`src/rtl/buffer_in_selector_if.sv`:
```
// Handshake bundle between the sample sources, the selector and the buffer write port.
// The slave view belongs to the selector; the master view drives sources and the buffer side.
interface buffer_in_selector_if #(
  parameter int unsigned DATA_WIDTH = 11,
  parameter int unsigned NUM_SRC    = 2,
  parameter int unsigned SEL_WIDTH  = 1
);
  logic [NUM_SRC*DATA_WIDTH-1:0] data_in;
  logic [NUM_SRC-1:0]            valid_in;
  logic [NUM_SRC-1:0]            ready_in;
  logic [DATA_WIDTH-1:0]         data_out;
  logic                          valid_out;
  logic                          ready_out;
  logic [SEL_WIDTH-1:0]          src_out;

  modport slave (
    input  data_in, valid_in, ready_out,
    output ready_in, data_out, valid_out, src_out
  );

  modport master (
    output data_in, valid_in, ready_out,
    input  ready_in, data_out, valid_out, src_out
  );
endinterface

```
`src/rtl/buffer_in_selector.sv`:
```
// Selects one of NUM_SRC signed sample sources into a 2-entry output queue, with manual
// selection or automatic burst rotation across sources.
module buffer_in_selector #(
  parameter int unsigned DATA_WIDTH = 11,
  parameter int unsigned NUM_SRC    = 2,
  parameter int unsigned SEL_WIDTH  = 1,
  parameter int unsigned BURST_LEN  = 8,
  parameter int unsigned CNT_WIDTH  = 4
) (
  input  logic                 clk,
  input  logic                 rst,
  buffer_in_selector_if.slave  bus,
  input  logic                 mode,
  input  logic [SEL_WIDTH-1:0] select,
  output logic                 burst_done
);

  localparam logic [CNT_WIDTH-1:0] CntLast = CNT_WIDTH'(BURST_LEN - 1);
  localparam logic [SEL_WIDTH-1:0] SrcLast = SEL_WIDTH'(NUM_SRC - 1);

  logic [DATA_WIDTH-1:0] head_data_q, head_data_d, tail_data_q, tail_data_d;
  logic [SEL_WIDTH-1:0]  head_src_q, head_src_d, tail_src_q, tail_src_d;
  logic [1:0]            occ_q, occ_d;
  logic [CNT_WIDTH-1:0]  cnt_q, cnt_d;
  logic [SEL_WIDTH-1:0]  cur_q, cur_d;
  logic                  mode_q;
  logic                  bd_q, bd_d;

  logic                  auto_active, mode_enter;
  logic [SEL_WIDTH-1:0]  cur;
  logic                  cur_ok, sel_ok, can_push, push, pop;
  logic [NUM_SRC-1:0]    ready_in;
  logic [DATA_WIDTH-1:0] push_data;

  // The MODE 0->1 cycle still serves the manual source; auto takes over after the reload.
  assign auto_active = mode & mode_q;
  assign mode_enter  = mode & ~mode_q;
  assign cur         = auto_active ? cur_q : select;
  assign cur_ok      = 32'(cur) < NUM_SRC;
  assign sel_ok      = 32'(select) < NUM_SRC;
  // Full queue refuses a push even when popping, so ready_out never reaches ready_in.
  assign can_push    = (occ_q != 2'd2) && cur_ok && !rst;
  assign pop         = (occ_q != 2'd0) && bus.ready_out;

  always_comb begin
    ready_in  = '0;
    push_data = '0;
    push      = 1'b0;
    for (int i = 0; i < NUM_SRC; i++) begin
      if (cur == SEL_WIDTH'(i)) begin
        ready_in[i] = can_push;
        push_data   = bus.data_in[i*DATA_WIDTH +: DATA_WIDTH];
        push        = can_push & bus.valid_in[i];
      end
    end
  end

  always_comb begin
    head_data_d = head_data_q;
    head_src_d  = head_src_q;
    tail_data_d = tail_data_q;
    tail_src_d  = tail_src_q;
    occ_d       = occ_q;
    case ({push, pop})
      2'b10: begin
        if (occ_q == 2'd0) begin
          head_data_d = push_data;
          head_src_d  = cur;
        end else begin
          tail_data_d = push_data;
          tail_src_d  = cur;
        end
        occ_d = occ_q + 2'd1;
      end
      2'b01: begin
        head_data_d = tail_data_q;
        head_src_d  = tail_src_q;
        occ_d       = occ_q - 2'd1;
      end
      // Push and pop together only happens at occupancy 1: new word replaces the head.
      2'b11: begin
        head_data_d = push_data;
        head_src_d  = cur;
      end
      default: ;
    endcase
  end

  always_comb begin
    cnt_d = cnt_q;
    cur_d = cur_q;
    bd_d  = 1'b0;
    if (mode_enter) begin
      cnt_d = '0;
      cur_d = sel_ok ? select : '0;
    end else if (auto_active && push) begin
      if (cnt_q == CntLast) begin
        cnt_d = '0;
        cur_d = (cur_q == SrcLast) ? '0 : cur_q + SEL_WIDTH'(1);
        bd_d  = 1'b1;
      end else begin
        cnt_d = cnt_q + CNT_WIDTH'(1);
      end
    end
  end

  always_ff @(posedge clk or posedge rst) begin
    if (rst) begin
      head_data_q <= '0;
      head_src_q  <= '0;
      tail_data_q <= '0;
      tail_src_q  <= '0;
      occ_q       <= '0;
      cnt_q       <= '0;
      cur_q       <= '0;
      mode_q      <= 1'b0;
      bd_q        <= 1'b0;
    end else begin
      head_data_q <= head_data_d;
      head_src_q  <= head_src_d;
      tail_data_q <= tail_data_d;
      tail_src_q  <= tail_src_d;
      occ_q       <= occ_d;
      cnt_q       <= cnt_d;
      cur_q       <= cur_d;
      mode_q      <= mode;
      bd_q        <= bd_d;
    end
  end

  assign bus.ready_in  = ready_in;
  assign bus.data_out  = head_data_q;
  assign bus.src_out   = head_src_q;
  assign bus.valid_out = (occ_q != 2'd0);
  assign burst_done    = bd_q;

endmodule

```
`src/flat_wrapper.sv`:
```
// flat-port wrapper written by rule: the top's interface ports become plain ports
module buffer_in_selector_flat 
#(
  parameter int unsigned DATA_WIDTH = 11,
  parameter int unsigned NUM_SRC    = 2,
  parameter int unsigned SEL_WIDTH  = 1,
  parameter int unsigned BURST_LEN  = 8,
  parameter int unsigned CNT_WIDTH  = 4
)
  (clk, rst, mode, select, burst_done, bus_data_in, bus_valid_in, bus_ready_out, bus_ready_in, bus_data_out, bus_valid_out, bus_src_out);
  buffer_in_selector_if #(.DATA_WIDTH(DATA_WIDTH), .NUM_SRC(NUM_SRC), .SEL_WIDTH(SEL_WIDTH)) bus_i ();
  input  logic clk;
  input  logic rst;
  input  logic mode;
  input  logic [SEL_WIDTH-1:0] select;
  output logic burst_done;
  input wire logic [$bits(bus_i.data_in)-1:0] bus_data_in;
  input wire logic [$bits(bus_i.valid_in)-1:0] bus_valid_in;
  input wire logic [$bits(bus_i.ready_out)-1:0] bus_ready_out;
  output wire logic [$bits(bus_i.ready_in)-1:0] bus_ready_in;
  output wire logic [$bits(bus_i.data_out)-1:0] bus_data_out;
  output wire logic [$bits(bus_i.valid_out)-1:0] bus_valid_out;
  output wire logic [$bits(bus_i.src_out)-1:0] bus_src_out;
  assign bus_i.data_in = bus_data_in;
  assign bus_i.valid_in = bus_valid_in;
  assign bus_i.ready_out = bus_ready_out;
  assign bus_ready_in = bus_i.ready_in;
  assign bus_data_out = bus_i.data_out;
  assign bus_valid_out = bus_i.valid_out;
  assign bus_src_out = bus_i.src_out;
  buffer_in_selector #(.DATA_WIDTH(DATA_WIDTH), .NUM_SRC(NUM_SRC), .SEL_WIDTH(SEL_WIDTH), .BURST_LEN(BURST_LEN), .CNT_WIDTH(CNT_WIDTH)) u_core (.clk(clk), .rst(rst), .bus(bus_i), .mode(mode), .select(select), .burst_done(burst_done));
endmodule
```
`config.mk`:
```
export PLATFORM = asap7
export DESIGN_NAME = buffer_in_selector_flat
export DESIGN_NICKNAME = d
export VERILOG_FILES = /design/src/rtl/buffer_in_selector_if.sv /design/src/rtl/buffer_in_selector.sv /design/src/flat_wrapper.sv
export SDC_FILE = /design/constraint.sdc
export NUM_CORES = 1
export LEC_CHECK = 0
export BUFFER_PORTS_ARGS = -buffer_cell BUFx3_ASAP7_75t_R
export CORE_MARGIN = 1
export CORE_UTILIZATION = 30
export CORNER = TC
export CTS_CLUSTER_SIZE = 40
export DETAILED_ROUTE_END_ITERATION = 7
export PLACE_DENSITY_LB_ADDON = 0.08
export SLEW_MARGIN = 20
export SYNTH_ARGS = -nofsm -noshare
export SYNTH_HDL_FRONTEND = slang
export SYNTH_SLANG_ARGS = --single-unit
```
`constraint.sdc`:
```
# times in ps, capacitances in fF
create_clock -name clk -period 350 [get_ports clk]
set_input_delay 52.5 -clock clk [delete_from_list [all_inputs] [get_ports clk]]
set_output_delay 52.5 -clock clk [all_outputs]
set_load 5 [all_outputs]
```
# Word-level counts from Yosys, hierarchy flattened
# Cells that the tools add are included.
dict set report word_totals {
  register_bits 33
  in_bits 29
}
dict set report op_classes {
  n_addsub 4
  bitwise_logic 6
  reduce_logical 13
  n_mux 20
  n_eq_ne 6
}
# operator n
set ops {}
lappend ops {{$pmux W11 S3} 1}
lappend ops {{$mux W11} 2}
lappend ops {{$mux W1} 12}
lappend ops {{$mux W4} 3}
lappend ops {{$reduce_bool A2 Y1} 4}
lappend ops {{$reduce_and A2 Y1} 3}
lappend ops {{$add A4 B1 Y4 const B} 1}
lappend ops {{$and A1 B1 Y1} 4}
lappend ops {{$eq A2 B2 Y1 const B} 2}
lappend ops {{$eq A4 B3 Y1 const B} 1}
lappend ops {{$pmux W2 S2} 1}
lappend ops {{$logic_and A1 B1 Y1} 3}
lappend ops {{$pmux W1 S3} 1}
lappend ops {{$reduce_bool A3 Y1} 1}
lappend ops {{$add A2 B1 Y2 const B} 1}
lappend ops {{$eq A2 B1 Y1 const B} 1}
lappend ops {{$logic_not A2 Y1} 1}
lappend ops {{$ne A2 B1 Y1 const B} 1}
lappend ops {{$ne A2 B2 Y1 const B} 1}
lappend ops {{$not A1 Y1} 2}
lappend ops {{$sub A2 B1 Y2 const B} 1}
lappend ops {{$add A1 B1 Y1 const B} 1}
lappend ops {{$logic_not A1 Y1} 1}

# Logic depth before layout (Yosys ltp)
# Gate-level depths: netlist of run 1.
dict set report logic_depth {
  depth_word 7
  depth_mapped 10
  mapped_depth_nobuf 6
}

# Least setup slack after synthesis of run 1
# No wires, ideal clock.
dict set report synth_timing {
  kind {input -> register}
  start {input port rst}
  end {register u_core.head_data_q[0] (netlist: u_core.bus.data_out[0])}
  cell_stages 7
  setup_ps 27.7
  arrival_ps 357.1
  n_path_buf 1
  slack_ps -34.9
  cell_sequence {INVx1 -> OA211x2 -> NAND3x2 -> NAND2x1 -> AO21x2 -> BUFx12f -> OAI22x1}
}
dict set report synth_between {
  elab_chain_cells 7
  elab_cells_between_ends 12
}
# item line
set synth_rtl {}
lappend synth_rtl {{start: declaration} flat_wrapper.sv:13} ;# input logic rst;
lappend synth_rtl {{$logic_not A1 Y1 *} buffer_in_selector.sv:42} ;# assign can_push = (occ_q != 2'd2) && cur_ok && !rst;
lappend synth_rtl {{$logic_and A1 B1 Y1 *} buffer_in_selector.sv:42}
lappend synth_rtl {{$and A1 B1 Y1} buffer_in_selector.sv:53} ;# push = can_push & bus.valid_in[i];
lappend synth_rtl {{$mux W1 *} buffer_in_selector.sv:50} ;# if (cur == SEL_WIDTH'(i)) begin
lappend synth_rtl {{$eq A2 B2 Y1 or $eq A2 B1 Y1 (tied branches)} buffer_in_selector.sv:64} ;# case ({push, pop})
lappend synth_rtl {{$ne A2 B1 Y1 (no source line) or $reduce_bool A3 Y1 (tied branches)} n/a}
lappend synth_rtl {{$reduce_and A2 Y1 (no source line)} n/a}
lappend synth_rtl {{end signal: assignment} buffer_in_selector.sv:119} ;# head_data_q <= head_data_d;
lappend synth_rtl {{end: declaration} buffer_in_selector.sv:21} ;# logic [DATA_WIDTH-1:0] head_data_q, head_data_d, tail_data_q, tail_data_d;
# Every way passes the cells marked *; elsewhere a longest branch is shown, timed or not.
# A chain may end at the register's enable or synchronous reset.

# Final worst setup path of run 1
dict set report layout_timing {
  start {register u_core.occ_q[1]}
  end {register u_core.head_data_q[4] (netlist: u_core.bus.data_out[4])}
}
dict set report layout_between {
  elab_chain_cells 7
  elab_cells_between_ends 15
}
# item line
set layout_rtl {}
lappend layout_rtl {{start: declaration} buffer_in_selector.sv:23} ;# logic [1:0] occ_q, occ_d;
lappend layout_rtl {{start signal: assignment} buffer_in_selector.sv:113} ;# occ_q <= '0;
lappend layout_rtl {{start signal: assignment} buffer_in_selector.sv:123} ;# occ_q <= occ_d;
lappend layout_rtl {{$ne A2 B2 Y1} buffer_in_selector.sv:42}
lappend layout_rtl {{$logic_and A1 B1 Y1} buffer_in_selector.sv:42}
lappend layout_rtl {{$and A1 B1 Y1} buffer_in_selector.sv:53}
lappend layout_rtl {{$mux W1} buffer_in_selector.sv:50}
lappend layout_rtl {{$eq A2 B2 Y1 or $eq A2 B1 Y1 (tied branches)} buffer_in_selector.sv:64}
lappend layout_rtl {{$ne A2 B1 Y1 (no source line) or $reduce_bool A3 Y1 (tied branches)} n/a}
lappend layout_rtl {{$reduce_and A2 Y1 (no source line)} n/a}
# Parallel ways exist; a longest one is shown, timed or not.

==> out/results.txt, run 1 <==
Status -> completed
Largest net degree at the start of global routing -> 35
Synth unique cells -> 31
Worst EP required -> 383 ps
Register bit total from synthesis -> 33
Worst-path clk slew -> 33 ps
Area taken by flip-flops and latches -> 12.51 um^2
R2R cell count -> 6
Post-synth top area share -> 0.4294
Total wire length -> 659 um
Final Max Slew Viols -> 0
Num rows -> 36
Synth top area cells -> DFFASRHQNx1 (43%), NAND2x1 (6.0%), OAI22x1 (5.5%)
First-pass iteration count of the detailed router -> 4
Fillers -> 539
Post-route ant nets -> 0
Syn-to-layout area delta -> 26.28%
Avg Cell Area, Syn -> 0.1421 um^2
PortBufs -> 44
I/O pins -> 45
Ys flop type -> DFFASRHQNx1
Pleak -> 24.33 nW
Worst-Margin Slew -> 103.8 ps
Flop2flop setup slack -> 22 ps
# clock sinks -> 33
Most numerous cell in the Yosys netlist -> DFFASRHQNx1
# Max-Cap Violations -> 0
DRC viols -> 0
Max_slew headroom -> 0.6757
Root Buffer -> BUFx2
Multi-input gate area -> 13.81 um^2
Setup tns final -> 0 ps
DP HPWL -> 478.6 um
Worst min path class -> in2reg
Util after Layout -> 0.3851
Gr usage total -> 0.05897
Nets -> 317
Post-Place Setup Slack -> 15.89 ps
Synth Warn # -> 1
DIE HEIGHT -> 11.85 um
Worst-path cell chain -> INVx1 > AO211x2 > AO21x1 > NAND2x1 > AO21x2 > OAI22x1
Antenna cells -> 0
CTS tree -> built
Synth Cell Area -> 29.13 um^2
Async SR Flop Fraction -> 1.000
Vias per cell -> 6.122
R2r endpoint -> u_core.bus.data_out[4]
Number of global-route vias before repair -> 2072
Min-Delay Startpoint -> mode
Sequential share of the synthesized area -> 0.4294
Area leader, netlist -> DFFASRHQNx1
Final setup violation count -> 0
Most frequent cells after synthesis -> DFFASRHQNx1 (33), INVx1 (25), NAND2x1 (20)
Hold EP -> u_core.mode_q
Skew final -> 4.958 ps
Worst hold-check slack -> 18.85 ps
Worst Path Max Fanout -> 12
Worst skew pair latency -> 53 ps
First-pass GRT wire length -> 1019 um
Max clock buf depth -> 2
Startpoint types -> flip-flop
Final worst-path cycle share -> 0.9386
Core area -> 95.53 um^2
Starting Density -> 0.3049
Worst setup slack after layout -> 21.50 ps
Max incr delay on CP -> 75 ps
Vias -> 2210
Unrepaired setup endpoints after global routing -> no
CP endpoint kind -> flip-flop
First DRT Iteration DRCs -> 71
WHS Path Cells -> 2
Share of cells above drive strength 1 -> 0.3426
Die Area -> 140.5 um^2
Worst path slowest cell -> DFFASRHQNx1
Arr. time, crit path -> 361 ps
Crit Path Class -> reg2reg
Reg2reg start -> u_core.occ_q[1]
Peak supply drop -> 0.002842 V
Average wire per standard cell -> 1.825 um
Final min period -> 328.5 ps
Placer Congestion -> 0.5109
CTS Buf Count -> 5
Final hold vios -> 0
Syn Inst Count -> 205
Total grt overflow -> 0
Max Fclk -> 3044 MHz
Die Wd -> 11.85 um
Power per cell area -> 15520 nW/um^2
Htree depth -> 2
-- metrics by stage --
stage | total power, mW | std cells | cell area (um^2)
global placement | 0.5077 | 350 | 35.79
CTS | 0.5747 | 360 | 36.71
global route | 0.5929 | 361 | 36.79
floorplan | 0.4519 | 237 | 30.55
detailed placement | 0.5078 | 350 | 35.79
finish | 0.5707 | 361 | 36.79
-- layer usage --
metal,vias up,track usage,wire length [um]
M1,843,-,-
M2,1219,0.1424,269
M3,116,0.1092,304
M4,32,0.01774,55
M5,0,0.02139,29
M6,0,0,0
M7,-,0,0
-- repair_timing --
item | CTS | global route
setup buffers | 2 | 0
endpoints found under the hold margin | 0 | 1
gates resized for setup | 1 | 0
hold buffers | 0 | 1
endpoints found under the setup margin | 1 | 0
-- sequential cells by signal, summed over array words and instances (netlist names) --
name	count
u_core.tail_data_q	11
u_core.occ_q	2
u_core.mode_q	1
u_core.cnt_q	4
u_core.tail_src_q	1
u_core.bus.data_out	11
u_core.burst_done	1
u_core.cur_q	1
u_core.bus.src_out	1
-- area by class of cell --
| cell class | instances | share of cell area |
|---|---|---|
| Clock inverter | 1 | 0.001982 |
| Sequential cell | 33 | 0.3401 |
| Clock buffer | 7 | 0.01665 |
| Tie cell | 33 | 0.03924 |
| Timing Repair Buffer | 58 | 0.1375 |
| Multi-Input combinational cell | 131 | 0.3753 |
| Inverter | 26 | 0.03210 |
| Tap cell | 72 | 0.05707 |
-- logic make-up (layout without fill, tap and decap cells) --
logic type | Yosys count | after routing | synth area share
buffers and inverters | 40 | 92 | 0.09710
flip-flops | 33 | 33 | 0.4294
XOR/XNOR | 3 | 3 | 0.01652
other | 1 | 33 | 0.001502
AO/OA/AOI/OAI | 69 | 69 | 0.2678
AND/OR/NAND/NOR | 59 | 59 | 0.1877
-- critical path: cells and delay by family, from the launching register on --
kind	cells	cell delay (ps)
buffers and inverters	1	31
and+or+nand+nor	1	30
AOI/OAI and AO/OA	4	170
DFF	1	75
-- report_power, final --
group          internal [mW]  leakage (nW)  switching, mW  total (mW)
sequential             0.170          5.76         0.0386       0.209
combinational          0.135          17.8          0.159       0.294
clock                 0.0280         0.725         0.0398      0.0678
-- how the worst max path moves through the flow --
stage	to	from	slack, ps	cells past startpoint
finish	u_core.bus.data_out[4]	u_core.occ_q[1]	22	6
global route	u_core.bus.data_out[8]	u_core.occ_q[1]	7	6
CTS	u_core.bus.data_out[4]	u_core.occ_q[1]	21	6
detailed placement	u_core.bus.data_out[4]	mode	16	8
global placement	u_core.bus.data_out[1]	mode	19	8
floorplan	u_core.bus.data_out[0]	rst	29	7
-- layout by cell type (no fill, tap or decap), drive strengths merged, types with 3 or more instances in the layout --
cell        n
OA211       4
XNOR2       3
TIEHI      33
AO21       19
NAND2      20
AND2        3
INV        27
NOR2       12
AO32       11
DFFASRHQN  33
BUF        65
OA21       15
OAI21       4
AND3       15
OAI22      11
No activity file was read; power rests on OpenSTA's default activity.
==> run 2, diff against run 1 <==
==> constraint.sdc (replaced) <==
# times in ps, capacitances in fF
create_clock -name clk -period 370 [get_ports clk]
set_input_delay 55.5 -clock clk [delete_from_list [all_inputs] [get_ports clk]]
set_output_delay 55.5 -clock clk [all_outputs]
set_load 5 [all_outputs]
==> run 2 against run 1 <==
  * Combinational power fell by 6%
  * Clock skew shrank 0.47 ps
  * Setup slack better by 1.1 ps
  * Utilization decreased by 0.23 points
  * Critical path depth decreased by 1
  * Sequential power down 6%
  * Flip-flop and latch count unchanged
  * Clock power is 7.4% lower
  * Critical path type is now reg2out
  * Critical endpoint is now bus_ready_in[1]
  * Highest routed layer unchanged
==> out/results.txt, run 2 (synthesis gave the netlist of run 1 again) <==
Average wire per standard cell -> 1.801 um
Post-route ant nets -> 0
Nets -> 313
Root Buffer -> BUFx2
Max_slew headroom -> 0.6731
Number of global-route vias before repair -> 2097
Worst skew pair latency -> 52 ps
DIE HEIGHT -> 11.85 um
Crit Path Class -> reg2out
Worst-path cell chain -> OR3x1 > BUFx6f > NAND2x2 > AND2x2 > BUFx3
Worst-path clk slew -> 32 ps
First DRT Iteration DRCs -> 48
Antenna cells -> 0
DRC viols -> 0
Worst min path class -> in2reg
Die Area -> 140.5 um^2
Status -> completed
Die Wd -> 11.85 um
Total wire length -> 643 um
Total grt overflow -> 0
# Max-Cap Violations -> 0
Placer Congestion -> 0.5226
Unrepaired setup endpoints after global routing -> no
Max incr delay on CP -> 77 ps
Vias per cell -> 6.106
Largest net degree at the start of global routing -> 35
Fillers -> 531
First-pass iteration count of the detailed router -> 3
Pleak -> 24.20 nW
Starting Density -> 0.3049
Final worst-path cycle share -> 0.9390
Multi-input gate area -> 13.81 um^2
Min-Delay Startpoint -> mode
Max Fclk -> 2878 MHz
Final Max Slew Viols -> 0
PortBufs -> 44
Share of cells above drive strength 1 -> 0.3333
Gr usage total -> 0.05767
Util after Layout -> 0.3828
Max clock buf depth -> 2
Area taken by flip-flops and latches -> 12.51 um^2
Final setup violation count -> 0
Worst-Margin Slew -> 104.6 ps
First-pass GRT wire length -> 1000 um
Num rows -> 36
Final min period -> 347.4 ps
DP HPWL -> 464.9 um
Syn-to-layout area delta -> 25.52%
Most common cell after layout, fill and taps aside -> BUFx3
Worst Path Max Fanout -> 16
# clock sinks -> 33
CP endpoint kind -> primary output
CTS tree -> built
CTS Buf Count -> 5
Power per cell area -> 14680 nW/um^2
Htree depth -> 2
Skew final -> 4.493 ps
Core area -> 95.53 um^2
Reg2reg start -> u_core.occ_q[1]
Arr. time, crit path -> 292 ps
Most frequent cells in the layout -> BUFx3 (52), DFFASRHQNx1 (33), TIEHIx1 (33), INVx1 (24), NAND2x1 (19)
Setup tns final -> 0 ps
I/O pins -> 45
Startpoint types -> flip-flop
Worst Setup SP -> u_core.mode_q
Peak supply drop -> 0.003338 V
Worst hold-check slack -> 5.832 ps
Final hold vios -> 0
Worst EP required -> 315 ps
Vias -> 2180
Worst path slowest cell -> DFFASRHQNx1
==> run 2: final timing paths <==
path,end,slack (ps),depth (start not counted)
max,bus_ready_in[1],23,5
min,u_core.mode_q,6,1
max reg2reg,u_core.bus.data_out[5],24,7
min reg2reg,u_core.bus.data_out[0],55,1
max in group asynchronous,u_core.bus.data_out[0],304,3
min in group asynchronous,u_core.cnt_q[1],36,3
==> run 2: worst max-delay path: cells and delay by family, from the launching register on <==
family        cells  cell delay [ps]
buf+inv           2               52
flops             1               77
simple gates      3              107
==> run 2: cell type report <==
class,count,area share
clock buffers,7,0.01675
clock inverters,1,0.001994
inverters,26,0.03230
multi-input cells,131,0.3776
flip-flops and latches,33,0.3421
well taps,72,0.05742
tie cells,33,0.03947
repair buffers,54,0.1324
==> run 2: through the flow <==
stage | area [um^2] | std cells | power [mW] | setup WS [ps]
5_1_grt | 36.57 | 357 | 0.5589 | 8.201
3_3_place_gp | 35.74 | 348 | 0.4803 | 34.80
2_1_floorplan | 30.55 | 237 | 0.4275 | 46.46
4_1_cts | 36.48 | 356 | 0.5420 | 9.852
3_5_place_dp | 35.74 | 348 | 0.4791 | 27.74
6_report | 36.57 | 357 | 0.5367 | 22.56
==> run 2: report_power, final <==
part,switching [mW],internal [mW],total (mW),leakage (nW)
Clock,0.0363,0.0265,0.0628,0.725
Combinational,0.150,0.126,0.277,17.7
Sequential,0.0357,0.161,0.197,5.76
Total,0.222,0.314,0.537,24.2
==> run 2: timing repair <==
item                                    CTS  global route
endpoints found under the setup margin    1             1
setup buffers                             0             1
endpoints found under the hold margin     0             0
resized for setup                         1             0
pin swaps                                 0             0
hold buffers                              0             0
==> run 2: routing by layer <==
metal  vias up  wire length (um)  track usage
M1         835                 -            -
M2        1213               272       0.1370
M3         103               292       0.1058
M4          29                50      0.02094
M5           0                28      0.02078
M6           0                 0            0
M7           -                 0            0
